[src/rtl/req_priority_latch_pkg.sv]
// Shared types and helpers for the request-capture stage that feeds the 4-to-2 priority encoder.
// Holds the channel/code widths, the presentation FSM states and the drop popcount.
package req_priority_latch_pkg;

  localparam int N_REQ  = 4;
  localparam int CODE_W = 2;

  typedef enum logic {
    IDLE    = 1'b0,
    PRESENT = 1'b1
  } state_t;

  // Number of channels that lost an event in one cycle (0..4).
  function automatic logic [2:0] popcount4(input logic [N_REQ-1:0] bits);
    return {2'b00, bits[0]} + {2'b00, bits[1]} + {2'b00, bits[2]} + {2'b00, bits[3]};
  endfunction

endpackage

[src/rtl/req_priority_latch_prio_enc4.sv]
// Combinational 4-to-2 highest-priority encoder; bit 3 wins.
// The any flag is set whenever at least one input bit is set.
module prio_enc4
  import req_priority_latch_pkg::*;
(
  input  logic [N_REQ-1:0]  vec,
  output logic [CODE_W-1:0] code,
  output logic              any
);

  always_comb begin
    any  = |vec;
    code = 2'd0;
    if (vec[3])      code = 2'd3;
    else if (vec[2]) code = 2'd2;
    else if (vec[1]) code = 2'd1;
    else             code = 2'd0;
  end

endmodule

[src/rtl/req_priority_latch.sv]
// Request-capture stage: edge-detects requests into sticky pending bits and presents the
// highest-priority pending code over a valid/ack handshake, counting events lost to pending channels.
module req_priority_latch
  import req_priority_latch_pkg::*;
#(
  parameter int CNT_W = 8
) (
  input  logic              clk,
  input  logic              rst_n,
  input  logic [N_REQ-1:0]  req,
  input  logic [N_REQ-1:0]  mask,
  input  logic              ack,
  output logic [CODE_W-1:0] y,
  output logic              v,
  output logic [N_REQ-1:0]  pending,
  output logic [CNT_W-1:0]  drop_cnt
);

  logic [N_REQ-1:0]  req_q;
  logic [N_REQ-1:0]  rise;
  logic [N_REQ-1:0]  clr;
  logic [N_REQ-1:0]  drop;
  logic [N_REQ-1:0]  pending_d;
  logic [CODE_W-1:0] enc_code;
  logic              any_pending;
  logic [CODE_W-1:0] y_d;
  logic              v_d;
  logic [CNT_W+2:0]  cnt_sum;
  state_t            state;
  state_t            state_d;

  prio_enc4 u_enc (
    .vec  (pending),
    .code (enc_code),
    .any  (any_pending)
  );

  // A set on the same cycle as the channel's clear keeps the bit and is not a drop.
  always_comb begin
    rise      = req & ~req_q & mask;
    drop      = rise & pending & ~clr;
    pending_d = (pending & ~clr) | rise;
    cnt_sum   = {3'b000, drop_cnt} + {{CNT_W{1'b0}}, popcount4(drop)};
  end

  always_ff @(posedge clk or negedge rst_n) begin
    if (!rst_n) begin
      req_q    <= '0;
      pending  <= '0;
      drop_cnt <= '0;
    end else begin
      req_q   <= req;
      pending <= pending_d;
      if (cnt_sum > {3'b000, {CNT_W{1'b1}}}) drop_cnt <= '1;
      else                                   drop_cnt <= cnt_sum[CNT_W-1:0];
    end
  end

  always_ff @(posedge clk or negedge rst_n) begin
    if (!rst_n) begin
      state <= IDLE;
      y     <= '0;
      v     <= 1'b0;
    end else begin
      state <= state_d;
      y     <= y_d;
      v     <= v_d;
    end
  end

  always_comb begin
    state_d = state;
    case (state)
      IDLE:    if (any_pending) state_d = PRESENT;
      PRESENT: if (ack)         state_d = IDLE;
      default: state_d = IDLE;
    endcase
  end

  // No preemption: the code is captured once in IDLE and held until acknowledged.
  always_comb begin
    y_d = y;
    v_d = v;
    clr = '0;
    case (state)
      IDLE: begin
        if (any_pending) begin
          y_d = enc_code;
          v_d = 1'b1;
        end
      end
      PRESENT: begin
        if (ack) begin
          v_d    = 1'b0;
          clr[y] = 1'b1;
        end
      end
      default: v_d = 1'b0;
    endcase
  end

endmodule

[config.mk]
export PLATFORM = asap7
export DESIGN_NAME = req_priority_latch
export DESIGN_NICKNAME = d
export VERILOG_FILES = /design/src/rtl/req_priority_latch_pkg.sv /design/src/rtl/req_priority_latch_prio_enc4.sv /design/src/rtl/req_priority_latch.sv
export SDC_FILE = /design/constraint.sdc
export NUM_CORES = 1
export LEC_CHECK = 0
export BUFFER_PORTS_ARGS = -buffer_cell BUFx2_ASAP7_75t_R
export CORE_MARGIN = 1.5
export CORE_UTILIZATION = 24
export CORNER = BC
export CTS_CLUSTER_SIZE = 8
export DETAILED_ROUTE_END_ITERATION = 10
export GPL_ROUTABILITY_DRIVEN = 0
export SLEW_MARGIN = 10
export SYNTH_ARGS = -nofsm -noshare
export SYNTH_HDL_FRONTEND = slang
export SYNTH_SLANG_ARGS = --single-unit
[constraint.sdc]
# times in ps, capacitances in fF
create_clock -name clk -period 950 [get_ports clk]
set_input_delay 285 -clock clk [delete_from_list [all_inputs] [get_ports clk]]
set_output_delay 285 -clock clk [all_outputs]
set_load 10 [all_outputs]
[asap7_excerpts/config.mk]
# Excerpt of asap7/config.mk
# A value set with ?= is a default, which the design's own settings replace.
export DONT_USE_CELLS          = *x1p*_ASAP7* *xp*_ASAP7*
export DONT_USE_CELLS          += SDF* ICG*
export IO_PLACER_H             ?= M4
export IO_PLACER_V             ?= M5
export PLACE_DENSITY ?= 0.60
export MIN_ROUTING_LAYER       ?= M2
export MIN_CLK_ROUTING_LAYER   ?= M4
export MAX_ROUTING_LAYER       ?= M7
[asap7_excerpts/tech.lef]
# Excerpt of asap7/lef/asap7_tech_1x_201209.lef
LAYER M1
  TYPE ROUTING ;
  DIRECTION VERTICAL ;
  PITCH 0.036 ;
  WIDTH 0.018 ;
END M1
LAYER M2
  TYPE ROUTING ;
  DIRECTION HORIZONTAL ;
  WIDTH 0.018 ;
  PITCH 0.045 0.036 ;
END M2
LAYER M3
  TYPE ROUTING ;
  DIRECTION VERTICAL ;
  PITCH 0.036 ;
  WIDTH 0.018 ;
END M3
LAYER M4
  TYPE ROUTING ;
  DIRECTION HORIZONTAL ;
  PITCH 0.048 ;
  WIDTH 0.024 ;
END M4
LAYER M5
  TYPE ROUTING ;
  DIRECTION VERTICAL ;
  PITCH 0.048 ;
  WIDTH 0.024 ;
END M5
LAYER M6
  TYPE ROUTING ;
  DIRECTION HORIZONTAL ;
  PITCH 0.064 ;
  WIDTH 0.032 ;
END M6
LAYER M7
  TYPE ROUTING ;
  DIRECTION VERTICAL ;
  PITCH 0.064 ;
  WIDTH 0.032 ;
  TYPE ROUTING ;
  DIRECTION VERTICAL ;
END M7
# Excerpt of asap7/lef/asap7sc7p5t_28_R_1x_220121a.lef
SITE asap7sc7p5t
  CLASS CORE ;
  SIZE 0.054 BY 0.270 ;
END asap7sc7p5t
[asap7_excerpts/setRC.tcl]
# Excerpt of asap7/setRC.tcl
# Resistance in kohm and capacitance in fF, per um of wire. Final timing uses extracted values instead.
set_layer_rc -layer M2 -resistance 4.62311E-02 -capacitance 1.84542E-01
set_layer_rc -layer M3 -resistance 3.63251E-02 -capacitance 1.53955E-01
set_layer_rc -layer M4 -resistance 2.03083E-02 -capacitance 1.89434E-01
set_layer_rc -layer M5 -resistance 1.93005E-02 -capacitance 1.71593E-01
set_layer_rc -layer M6 -resistance 1.18619E-02 -capacitance 1.76146E-01
set_layer_rc -layer M7 -resistance 1.25311E-02 -capacitance 1.47030E-01
set_wire_rc -signal -resistance 3.23151E-02 -capacitance 1.73323E-01
set_wire_rc -clock -resistance 5.13971E-02 -capacitance 1.44549E-01
[asap7_excerpts/cells.lib]
/* An excerpt, not the whole library; the values are those that the flow read. It holds, for a
   selection of cell families, the type with the most instances after synthesis of run 1. Some cells
   of the worst setup path after layout of run 1 are included. Some of that path's arcs have their
   delay table, with only the index points near the path's slews and loads. Where several tables fit
   an arc's edges, the slowest sets its delay; tables that set no delay on this path are left out.
   The other tables are samples, cut to their first index points. All files have the units and
   conditions of the first. Everything else is left out. */
/* asap7/lib/NLDM/asap7sc7p5t_INVBUF_RVT_FF_nldm_220122.lib.gz */
library (asap7sc7p5t_INVBUF_RVT_FF_nldm_211120) {
  delay_model : table_lookup;
  capacitive_load_unit (1,ff);
  leakage_power_unit : "1pW";
  time_unit : "1ps";
  voltage_unit : "1V";
  nom_temperature : 0;
  nom_voltage : 0.77;
  operating_conditions (PVT_0P77V_0C) {
    process : 1;
    temperature : 0;
    voltage : 0.77;
  }
  lu_table_template (delay_template_7x7_x1) {
    variable_1 : input_net_transition;
    variable_2 : total_output_net_capacitance;
  }
  cell (INVx1_ASAP7_75t_R) {
    area : 0.04374;
    leakage_power () {
      value : 32.6162;
    }
    pin (Y) {
      direction : output;
      function : "!A";
      max_capacitance : 46.08;
      timing () {
        related_pin : "A";
        timing_sense : negative_unate;
        timing_type : combinational;
        cell_fall (delay_template_7x7_x1) {
          index_1 ("20, 40, 80");
          index_2 ("1.44, 2.88, 5.76");
          values ( \
            "10.1602, 14.3589, 21.2492", \
            "13.0167, 18.6943, 27.2499", \
            "16.525, 24.021, 35.6269" \
          );
        }
      }
    }
    pin (A) {
      direction : input;
      capacitance : 0.683716;
      rise_capacitance : 0.683678;
      fall_capacitance : 0.683716;
    }
  }
}
/* asap7/lib/NLDM/asap7sc7p5t_OA_RVT_FF_nldm_211120.lib.gz */
library (asap7sc7p5t_OA_RVT_FF_nldm_211120) {
  lu_table_template (delay_template_7x7_x1) {
    variable_1 : input_net_transition;
    variable_2 : total_output_net_capacitance;
  }
  cell (OA21x2_ASAP7_75t_R) {
    area : 0.10206;
    pin (Y) {
      direction : output;
      function : "(A1 * B) + (A2 * B)";
      max_capacitance : 92.16;
      timing () {
        related_pin : "B";
        timing_sense : positive_unate;
        timing_type : combinational;
        when : "(A1 * !A2)";
        cell_rise (delay_template_7x7_x1) {
          index_1 ("5, 10");
          index_2 ("1.44, 2.88");
          values ( \
            "16.2206, 18.7715", \
            "17.1387, 19.688" \
          );
        }
      }
    }
    pin (A1) {
      direction : input;
      capacitance : 0.618357;
      rise_capacitance : 0.61012;
      fall_capacitance : 0.618357;
    }
    pin (A2) {
      direction : input;
      capacitance : 0.64849;
      rise_capacitance : 0.64849;
      fall_capacitance : 0.648421;
    }
    pin (B) {
      direction : input;
      capacitance : 0.636321;
      rise_capacitance : 0.636321;
      fall_capacitance : 0.629252;
    }
  }
}
/* asap7/lib/NLDM/asap7sc7p5t_SIMPLE_RVT_FF_nldm_211120.lib.gz */
library (asap7sc7p5t_SIMPLE_RVT_FF_nldm_250407) {
  lu_table_template (delay_template_7x7) {
    variable_1 : input_net_transition;
    variable_2 : total_output_net_capacitance;
  }
  cell (FAx1_ASAP7_75t_R) {
    area : 0.20412;
    pin (CON) {
      direction : output;
      function : "(!A * !B) + (!A * !CI) + (!B * !CI)";
      max_capacitance : 46.08;
      timing () {
        related_pin : "B";
        timing_sense : negative_unate;
        timing_type : combinational;
        when : "(A * !CI)";
        cell_fall (delay_template_7x7) {
          index_1 ("20, 40");
          index_2 ("0.72, 1.44, 2.88");
          values ( \
            "16.4631, 19.5495, 25.5166", \
            "20.6092, 24.6017, 31.4497" \
          );
        }
      }
    }
    pin (SN) {
      direction : output;
      function : "(A * B * !CI) + (A * !B * CI) + (!A * B * CI) + (!A * !B * !CI)";
      max_capacitance : 46.08;
    }
    pin (A) {
      direction : input;
      capacitance : 2.04328;
      rise_capacitance : 2.04328;
      fall_capacitance : 2.0414;
    }
    pin (B) {
      direction : input;
      capacitance : 2.24198;
      rise_capacitance : 2.23871;
      fall_capacitance : 2.24198;
    }
    pin (CI) {
      direction : input;
      capacitance : 1.65129;
      rise_capacitance : 1.64904;
      fall_capacitance : 1.65129;
    }
  }
  cell (NAND2x1_ASAP7_75t_R) {
    area : 0.08748;
    pin (Y) {
      direction : output;
      function : "(!A) + (!B)";
      max_capacitance : 46.08;
      timing () {
        related_pin : "A";
        timing_sense : negative_unate;
        timing_type : combinational;
        cell_rise (delay_template_7x7) {
          index_1 ("10, 20");
          index_2 ("1.44, 2.88");
          values ( \
            "11.4082, 15.3268", \
            "14.6909, 18.764" \
          );
        }
      }
    }
    pin (A) {
      direction : input;
      capacitance : 1.07898;
      rise_capacitance : 1.07898;
      fall_capacitance : 1.04531;
    }
    pin (B) {
      direction : input;
      capacitance : 1.08055;
      rise_capacitance : 1.07894;
      fall_capacitance : 1.08055;
    }
  }
  cell (NOR2x1_ASAP7_75t_R) {
    area : 0.08748;
    cell_leakage_power : 45.8729;
    leakage_power () {
      value : 45.8729;
    }
    pin (Y) {
      direction : output;
      function : "(!A * !B)";
      max_capacitance : 46.08;
    }
    pin (A) {
      direction : input;
      capacitance : 1.08944;
      rise_capacitance : 1.05275;
      fall_capacitance : 1.08944;
    }
    pin (B) {
      direction : input;
      capacitance : 1.10419;
      rise_capacitance : 1.10419;
      fall_capacitance : 1.10223;
    }
  }
  cell (OR2x2_ASAP7_75t_R) {
    area : 0.08748;
    cell_leakage_power : 106.799;
    leakage_power () {
      value : 106.799;
    }
    pin (Y) {
      direction : output;
      function : "(A) + (B)";
      max_capacitance : 92.16;
    }
    pin (A) {
      direction : input;
      capacitance : 0.574119;
      rise_capacitance : 0.561511;
      fall_capacitance : 0.574119;
    }
    pin (B) {
      direction : input;
      capacitance : 0.572042;
      rise_capacitance : 0.572042;
      fall_capacitance : 0.571471;
    }
  }
}
/* asap7/lib/NLDM/asap7sc7p5t_SEQ_RVT_FF_nldm_220123.lib */
library (asap7sc7p5t_SEQ_RVT_FF_nldm_220123) {
  power_lut_template (passive_power_template_7x1) {
    variable_1 : input_transition_time;
  }
  cell (DFFASRHQNx1_ASAP7_75t_R) {
    area : 0.37908;
    leakage_power () {
      value : 190.671;
    }
    pin (QN) {
      direction : output;
      function : "IQN";
      max_capacitance : 46.08;
    }
    pin (CLK) {
      direction : input;
      capacitance : 0.503152;
      rise_capacitance : 0.503152;
      fall_capacitance : 0.502958;
      internal_power () {
        when : "(!D * !RESETN * !SETN * !QN)";
        rise_power (passive_power_template_7x1) {
          index_1 ("5, 10");
          values ( \
            "0.3345, 0.32966" \
          );
        }
      }
    }
    pin (D) {
      direction : input;
      capacitance : 0.623429;
      rise_capacitance : 0.623429;
      fall_capacitance : 0.620511;
    }
    pin (RESETN) {
      direction : input;
      capacitance : 0.802909;
      rise_capacitance : 0.802909;
      fall_capacitance : 0.800303;
    }
    pin (SETN) {
      direction : input;
      capacitance : 1.16446;
      rise_capacitance : 1.16211;
      fall_capacitance : 1.16446;
    }
    ff (IQN,IQNN) {
      clear : "!SETN";
      clocked_on : "CLK";
      next_state : "!D";
      preset : "!RESETN";
    }
  }
}
======== After elaboration in Yosys (flattened, before gate mapping) ========
Index checks and enable logic that the tools add are counted.
W data, S select, Z words.
storage, ports and cells
  flip-flop bits (word level) ............. 20
  input port bits ......................... 11
  output and inout bits ................... 15
  word-level logic and storage cells ...... 42
cells by class
  add/subtract/negate cells ............... 4
  $lt $le $gt $ge ......................... 3
  equality and inequality tests ........... 2
  muxes and demuxes ....................... 14
  bitwise logic cells ..................... 9
  reduce and logical (&&, ||, !) cells .... 4
operator list
  kind                  count
  $and A4 B4 Y4         5
  $add A8 B3 Y9         1
  $gt A9 B8 Y1 const B  1
  $mux W4               2
  $mux W8               1
  $not A4 Y4            2
  $mux W1               6
  $mux W2               2
  $ne A2 B2 Y1 const B  2
  $or A4 B4 Y4          1
  $pmux W1 S2           2
  $reduce_and A2 Y1     2
  $reduce_or A4 Y1      1
  $add A2 B1 Y3         1
  $add A3 B1 Y3         1
  $lt A2 B3 Y1 const B  1
  $add A1 B1 Y2         1
  $demux W1 S2          1
  $ge A2 B1 Y1 const B  1
  $logic_and A1 B1 Y1   1
  $not A1 Y1            1

======== Depth between registers and ports, before layout ========
Gate-level depths: netlist of run 1.
  depth after elaboration ................. 14
  depth in mapped cells ................... 13
  gate-level depth less buffers ........... 13

======== Modules after synthesis ========
A second synthesis of run 1 with hierarchy kept.
second synthesis, totals
  cell total of the unflattened synthesis .. 98
  area, all modules ....................... 14.638 µm²
by module, submodules not included
  module              times used  cells an instance  area an instance (µm²)  sequential area each (µm²)
  req_priority_latch  1           94                 14.230                  7.582
  prio_enc4           1           4                  0.408                   0.000

======== Least setup slack after synthesis of run 1 ========
No wires, ideal clock.
  kind .................................... input to register
  from .................................... input port ack
  to ...................................... register drop_cnt[5]
  library setup time ...................... 14.8 ps
  arrival ................................. 511.4 ps
  setup slack ............................. 423.8 ps
  stages on the path ...................... 11
  cells stage by stage .................... AND3x1 > AOI21x1 > NAND2x1 > FAx1 > INVx1 > FAx1 > INVx1 > FAx1 > AND5x1 > OR4x1 > OA21x2
on the way
  word-level cells in the longest chain between the ends .. 10
RTL lines
  element               line                          text
  start, declared       req_priority_latch.sv:12      input logic ack,
  $mux W4 (*)           req_priority_latch.sv:93      if (ack) begin
  $mux W4 (*)           req_priority_latch.sv:85      case (state)
  $not A4 Y4 (*)        req_priority_latch.sv:41      drop = rise & pending & ~clr;
  $and A4 B4 Y4 (*)     req_priority_latch.sv:41
  $add A1 B1 Y2         req_priority_latch_pkg.sv:15  return {2'b00, bits[0]} + {2'b00, bits[1]} + {2'b00, bits[2]} + {2'b00, bits[3]};
  $add A2 B1 Y3         req_priority_latch_pkg.sv:15
  $add A3 B1 Y3 (*)     req_priority_latch_pkg.sv:15
  $add A8 B3 Y9 (*)     req_priority_latch.sv:43      cnt_sum = {3'b000, drop_cnt} + {{CNT_W{1'b0}}, popcount4(drop)};
  $gt A9 B8 Y1          req_priority_latch.sv:54      if (cnt_sum > {3'b000, {CNT_W{1'b1}}}) drop_cnt <= '1;
  $mux W8 (*)           req_priority_latch.sv:54
  end signal, assigned  req_priority_latch.sv:55      else drop_cnt <= cnt_sum[CNT_W-1:0];
  end, declared         req_priority_latch.sv:16      output logic [CNT_W-1:0] drop_cnt
Mark *: on every way between the ends. The rest lies on a longest branch, timed or not.
A chain may end at the register's enable or synchronous reset.

======== Worst setup path after layout of run 1 ========
Ends and elaborated chain as after synthesis.

======== Use of the excerpt's cells after synthesis of run 1 ========
instances and area
  library cell                   count  area of all instances (µm²)
  DFFASRHQNx1                    20     7.582
  INVx1                          20     0.875
  OR2x2                          8      0.700
  NOR2x1                         7      0.612
  NAND2x1                        5      0.437
  OA21x2                         4      0.408
  FAx1                           3      0.612
  types not in the excerpt (14)  30     3.003
  all cells                      97     14.230

======== Worst setup path after layout of run 1, arc by arc ========
Loads are pin plus wire capacitance. Wire resistance can move a delay away from a plain table lookup.
start of the path
  kind .................................... input to register
  arrival at the input port ............... 285.0 ps
arc by arc
  library cell  arc        edges         input wire delay (ps)  slew at the input (ps)  load (fF)  cell delay (ps)
  BUFx2         A to Y     rise to rise  0.1                    0.2                     5.25       16.4
  AND3x1        B to Y     rise to rise  0.9                    19.8                    2.50       25.3
  AOI21x1       A2 to Y    rise to fall  0.4                    20.1                    1.74       10.7
  NAND2x1       A to Y     fall to rise  0.1                    17.1                    2.34       16.2
  FAx1          B to CON   rise to fall  0.2                    20.5                    0.72       16.6
  FAx1          CON to SN  fall to rise  0.0                    20.5                    0.74       13.0
  INVx1         A to Y     rise to fall  0.1                    27.9                    2.26       14.0
  FAx1          B to CON   fall to rise  0.1                    17.8                    0.77       18.9
  INVx1         A to Y     rise to fall  0.0                    25.9                    3.04       16.0
  FAx1          CI to CON  fall to rise  0.2                    20.8                    3.30       31.9
  AND5x1        A to Y     rise to rise  0.2                    54.1                    4.18       44.0
  OR4x1         D to Y     rise to rise  0.4                    33.1                    0.68       17.3
  OA21x2        B to Y     rise to rise  0.0                    7.3                     0.72       15.4
at the end point
  arrival ................................. 543.2 ps
  required time ........................... 973.1 ps
  setup slack ............................. 429.8 ps

==> results of run 1 <==
==> worst max-delay path, delay by kind of cell <==
kind / cells / cell delay, ps
AOI/OAI and AO/OA: 2 / 26
adders and majority gates: 3 / 80
buffers and inverters: 3 / 46
and+or+nand+nor: 4 / 103
==> state kept, by name (all words and copies together) (netlist names) <==
name and cells:
y 2, state 1, drop_cnt 8, req_q 4, v 1, pending 4
==> routing by layer <==
layer	vias up	share of wire [%]
M1	377	-
M2	541	42
M3	53	45
M4	10	9.4
M5	0	3.3
M6	0	0
M7	-	0
==> stage by stage <==
| step | cell area, um2 | power [mW] | setup slack [ps] | cells |
|---|---|---|---|---|
| finish | 18.7 | 0.174 | 430 | 200 |
| global route | 18.7 | 0.180 | 417 | 200 |
| CTS | 18.7 | 0.175 | 429 | 200 |
| detailed placement | 18.4 | 0.160 | 391 | 196 |
| global placement | 18.4 | 0.160 | 393 | 196 |
| floorplan | 15.1 | 0.142 | 424 | 116 |
==> worst max-delay path by stage <==
stage,from,endpoint,slack (ps),depth (start not counted)
finish,ack,drop_cnt[5],430,12
global route,ack,drop_cnt[3],417,12
CTS,ack,drop_cnt[3],429,12
detailed placement,ack,drop_cnt[3],391,12
global placement,ack,drop_cnt[3],393,12
floorplan,ack,drop_cnt[5],424,11
==> logic make-up (layout without fill, tap and decap cells) <==
logic type                 Yosys count  in the layout
DFF                                 20             20
xor gates and xnor gates             1              1
adders and majority gates            4              4
other                                1             20
AOI/OAI and AO/OA                   15             15
and+or+nand+nor                     35             35
buffers and inverters               21             49
==> placed cells by master (no fill, tap or decap), drive strengths merged, types with 3 or more instances in the layout <==
| cell type | netlist | layout |
|---|---|---|
| AND3 | 5 | 5 |
| AND4 | 4 | 4 |
| AO21 | 6 | 6 |
| AOI21 | 3 | 3 |
| BUF | 1 | 28 |
| DFFASRHQN | 20 | 20 |
| FA | 3 | 3 |
| INV | 20 | 21 |
| NAND2 | 5 | 5 |
| NOR2 | 7 | 7 |
| OA21 | 4 | 4 |
| OR2 | 8 | 8 |
| OR4 | 3 | 3 |
| TIEHI | 1 | 20 |
==> power by group <==
part | internal [mW] | switching (mW) | total, mW | leakage (nW)
clock network | 0.00492 | 0.0107 | 0.0156 | 0.179
registers | 0.0462 | 0.0150 | 0.0612 | 2.37
logic | 0.0335 | 0.0636 | 0.0972 | 5.67
==> layout make-up <==
class | count | area, um2 | area share, %
inverters | 20 | 0.875 | 4.67
repair buffers | 25 | 1.82 | 9.73
tie cells | 20 | 0.875 | 4.67
clock inverters | 1 | 0.0729 | 0.389
clock buffers | 3 | 0.219 | 1.17
well taps | 56 | 1.63 | 8.72
multi-input cells | 55 | 5.66 | 30.2
flip-flops and latches | 20 | 7.58 | 40.5
==> flow_metrics.tcl, run 1 <==
set metrics [dict create \
    yosys.area_share.simple_pct 22.4 \
    fin_crit_sh_pct 54.8 \
    first_global_vias 948 \
    clk_pin_slew_ps 27 \
    grt_overflow 0 \
    dpl.hpwl_um 220 \
    cp_cell_sequence "BUFx2 -> AND3x1 -> AOI21x1 -> NAND2x1 -> FAx1 -> INVx1 -> FAx1 -> INVx1 -> FAx1 -> AND5x1 -> OR4x1 -> OA21x2" \
    num_io_pins 26 \
    crit_top_cell "FAx1" \
    status "finished clean" \
    ir_drop_mv 1.32 \
    whs_ps 41.7 \
    clockBufferDepth 2 \
    h-tree-depth 1 \
    min_path_type "reg2reg" \
    synthesis.area_um2 14.2 \
    cts.hold.buffers_added 0 \
    worst_setup_path_start_kind "input port" \
    vias 981 \
    cts-root-buf "BUFx2" \
    clock-sinks 20 \
    m3_length_um 123 \
    yosys.area_share.adder_pct 5.23 \
    ant_nets 0 \
    grt_usage_pct 3.11 \
    synth_compound_area_share_pct 11.0 \
    yosysTopAreaCell "DFFASRHQNx1" \
    syn_inst 97 \
    die_w_um 10.7 \
    cp_slowest_cell "AND5x1" \
    reg2reg_to "drop_cnt[5]" \
    netlist.area_leader.share_pct 53.3 \
    die_h_um 10.7 \
    grt_pass1_wl_um 449 \
    hold_start "v" \
    synthTopCellsByCount "DFFASRHQNx1, INVx1, OR2x2" \
    drc 0 \
    m2_usage_pct 6.94 \
    slew_violations 0 \
    setup_viol_count_final 0 \
    start_util_pct 24.5 \
    syn_area_per_cell_um2 0.147 \
    use_m4_pct 1.72 \
    power.leakage_nw 8.21 \
    drt-pass1-iter-count 4 \
    syn2layout_area_growth_pct 31.7 \
    power_per_cell_area_nw_per_um2 9290 \
    cts_buffers 3 \
    synth-xor-area-share_pct 1.13 \
    seq_area_frac_synth_pct 53.3 \
    cts_tree "built" \
    max_freq_mhz 1920 \
    nets 159 \
    yosys_warnings 1 \
    drtIter0Drc 40 \
    wirelength_um 276 \
    maxCapViolCount 0 \
    core_area_um2 58.0 \
    grt_max_degree 21 \
    finalCriticalPeriod_ps 520 \
    slowest_delay_ps 44 \
    wl_m2_um 116 \
    num_rows 28 \
    dieArea_um2 114 \
    synth_area_leaders "DFFASRHQNx1, INVx1, OR2x2" \
    crit_fanout 6 \
    rrSetupSlack_ps 614 \
    slew_headroom_pct 79.6 \
    r2r-start "state" \
    worstMarginPinSlew_ps 65.2 \
    whs_endpoint "v" \
    async_reset_ff_share_pct 100 \
    routed-wl-m4_um 26 \
    hold_depth 1 \
    grt_busiest_layer "M2" \
    cts_setup_buffers 0 \
    reg2regPathDepth 12 \
    required_ps 973 \
    antenna_cells 0 \
    synth-seq-cells 20 \
    fin_util_pct 32.3 \
    fin_skew_ps 2.64 \
    tns_ps 0 \
    post_cts_resized 0 \
    clk_latency_ps 35 \
    worstSetupPathType "in2reg" \
    grtUsagem3_pct 5.73 \
    portBuffers 25 \
    hold_violations 0 \
    cp.arrival_ps 543 \
    synth_comb_area_leader "simple AND/OR/NAND/NOR gates" \
    via_per_inst 4.91 \
    nFillCells 293 \
    synth_ff_type "DFFASRHQNx1" \
    endpoint_kind "flip-flop" \
    drive_gt1_share_pct 30.6 \
    synth.distinct_cells 21 \
    wl_per_cell_um 1.38 \
    rsz0062_at_grt "no" \
]
(Power assumes the default switching activity.)
==> run 2: changes to the inputs <==
Settings changed: ABC_AREA from default to 1.
Clock period 950 ps to 540 ps, I/O delays scaled along.
==> run 2 against run 1 <==
Sequential share of layout area fell by 3.0 points. Wire length decreased by 0.36%. Count of clock-buffer cells in the layout is the same. Clock power is 74% higher. Synthesized cell count is 15% higher. Synthesized area up 11%. Cell count increased by 8.5%. Sequential cell count did not move. Critical endpoint is now drop_cnt[1]. Largest power group unchanged. Highest routed layer unchanged.
==> flow_metrics.tcl, run 2 <==
set metrics [dict create \
    design_area_um2 20.3 \
    grt_busiest_layer "M2" \
    cp_cell_sequence "BUFx2 -> INVx1 -> NOR2x1 -> AO21x1 -> OR2x2 -> FAx1 -> INVx1 -> FAx1 -> INVx1 -> FAx1 -> NAND2x2 -> OR4x1 -> NAND2x2" \
    dp.cells 213 \
    grtUsagem3_pct 5.54 \
    multiInputGateArea_um2 6.63 \
    fin_util_pct 32.1 \
    yosys_warnings 1 \
    power.leakage_nw 9.13 \
    synth.distinct_cells 21 \
    syn_inst 112 \
    antenna_cells 0 \
    layout_common_cells "BUFx2, INVx1, DFFASRHQNx1, TIEHIx1, NAND2x1" \
    cts_setup_buffers 0 \
    top_regs "drop_cnt: 8 flops, pending: 4 flops, req_q: 4 flops" \
    clk_pin_slew_ps 27 \
    netlist.area_leader.share_pct 48.1 \
    wl_m2_um 114 \
    fin_crit_sh_pct 81.7 \
    h-tree-depth 1 \
    worstMarginPinSlew_ps 74.3 \
    seq_area_um2 7.58 \
    synth_area_leaders "DFFASRHQNx1, INVx1, NAND2x1" \
    cp.arrival_ps 463 \
    nFillCells 332 \
    synth.most_common_cell "INVx1" \
    clock-sinks 20 \
    final_common_cell "BUFx2" \
    synthesis.area_um2 15.8 \
    wirelength_um 275 \
    ir_drop_mv 2.35 \
    finalCriticalPeriod_ps 441 \
    slew_violations 0 \
    yosysTopAreaCell "DFFASRHQNx1" \
    syn_area_per_cell_um2 0.141 \
    ant_nets 0 \
    worst_setup_path_start_kind "input port" \
    routed-wl-m4_um 19 \
    dpl-instance-area_um2 20.0 \
    fin_skew_ps 3.36 \
    grt_max_degree 21 \
    reg2regPathDepth 12 \
    clockBufferDepth 2 \
    drt-pass1-iter-count 2 \
    synthTopCellsByCount "INVx1, DFFASRHQNx1, NAND2x1" \
    largest_reg_flops 8 \
    synth-seq-cells 20 \
    tns_ps 0 \
    endpoint_kind "flip-flop" \
    grt_pass1_wl_um 468 \
    syn2layout_area_growth_pct 28.5 \
    m3_length_um 130 \
    use_m4_pct 1.44 \
    cts_buffers 3 \
    rsz0062_at_grt "no" \
    power_per_cell_area_nw_per_um2 17600 \
    cts_tree "built" \
    num_rows 29 \
    portBuffers 25 \
    hold_violations 0 \
    status "finished clean" \
    dieArea_um2 123 \
    min_path_type "reg2reg" \
    fin_cells 217 \
    seq_area_frac_synth_pct 48.1 \
    synth_ff_type "DFFASRHQNx1" \
    whs_ps 48.1 \
    async_reset_ff_share_pct 100 \
    start_util_pct 25.0 \
    dpl.hpwl_um 236 \
    drc 0 \
    core_area_um2 63.0 \
    slowest_delay_ps 56 \
    post_cts_resized 0 \
    reg2reg_to "drop_cnt[1]" \
    clk_latency_ps 35 \
    slew_headroom_pct 76.8 \
    worstSetupPathType "in2reg" \
    maxCapViolCount 0 \
    grt_overflow 0 \
    crit_fanout 6 \
    max_freq_mhz 2270 \
    cp-startpoint "ack" \
    required_ps 562 \
    drtIter0Drc 17 \
    nets 174 \
    drive_gt1_share_pct 32.1 \
    grt_usage_pct 2.94 \
    cp-endpoint "drop_cnt[1]" \
    rrSetupSlack_ps 179 \
    num_io_pins 26 \
    r2r-start "y[0]" \
    die_w_um 11.1 \
    first_global_vias 1017 \
    via_per_inst 4.74 \
    die_h_um 11.1 \
    setup_viol_count_final 0 \
    largest_register "drop_cnt" \
    cts-root-buf "BUFx2" \
    m2_usage_pct 6.26 \
    vias 1028 \
    cts.hold.buffers_added 0 \
    cp_slowest_cell "OR4x1" \
    wl_per_cell_um 1.27 \
]
-- run 2: cell types whose count changed in the layout (fill, tap and decap cells not counted), sizes merged, moves of 3 or more --
cell	before	now
AND4	4	0
INV	21	29
NAND2	5	14
NOR2	7	10
OAI21	0	7
OR2	8	4
-- run 2: per-stage QoR --
step	total power [mW]	setup WS [ps]
after CTS	0.359	100
final	0.356	98.6
after global routing	0.369	87.4
after floorplan	0.295	108
after global placement	0.333	66.9
after detailed placement	0.333	63.9
-- run 2: worst max-delay path: cells and delay by family --
| kind | cells | cell delay, ps |
|---|---|---|
| fa+ha+maj | 3 | 110 |
| simple gates | 5 | 108 |
| buf+inv | 4 | 61 |
| compound gates | 1 | 18 |
-- run 2: per-layer routing --
layer	share of wire (%)	vias up
M2	41	567
M7	0	-
M5	4.0	0
M6	0	0
M4	6.9	16
M3	47	42
M1	-	403
-- run 2: report_power, final --
group,internal (mW),switching [mW],total [mW],leakage [nW]
Sequential,0.0864,0.0244,0.111,2.39
Clock,0.00864,0.0186,0.0272,0.179
Combinational,0.0695,0.148,0.218,6.56
Total,0.165,0.191,0.356,9.13
-- run 2: worst min path at each step --
stage	cells after the start	startpoint	endpoint	slack (ps)
global placement	2	pending[2]	pending[2]	48
floorplan	2	pending[2]	pending[2]	46
global route	2	v	v	51
detailed placement	2	pending[2]	pending[2]	48
finish	2	pending[0]	pending[0]	48
CTS	2	pending[2]	pending[2]	48
-- run 2: final cells by class --
type | count | share of cell area (%)
Sequential cell | 20 | 37.4
Tap cell | 58 | 8.35
Clock inverter | 1 | 0.360
Tie cell | 20 | 4.32
Inverter | 28 | 6.70
Multi-Input combinational cell | 62 | 32.8
Clock buffer | 3 | 1.08
Timing Repair Buffer | 25 | 9.00
-- run 2: logic make-up (layout without fill, tap and decap cells) --
group | after synthesis | count (layout) | synth area share (%)
and+or+nand+nor | 36 | 36 | 22.8
buffers and inverters | 29 | 57 | 9.53
AOI/OAI and AO/OA | 22 | 22 | 14.4
DFF | 20 | 20 | 48.1
adders and majority gates | 3 | 3 | 3.89
other | 1 | 20 | 0.278
xor gates and xnor gates | 1 | 1 | 1.02
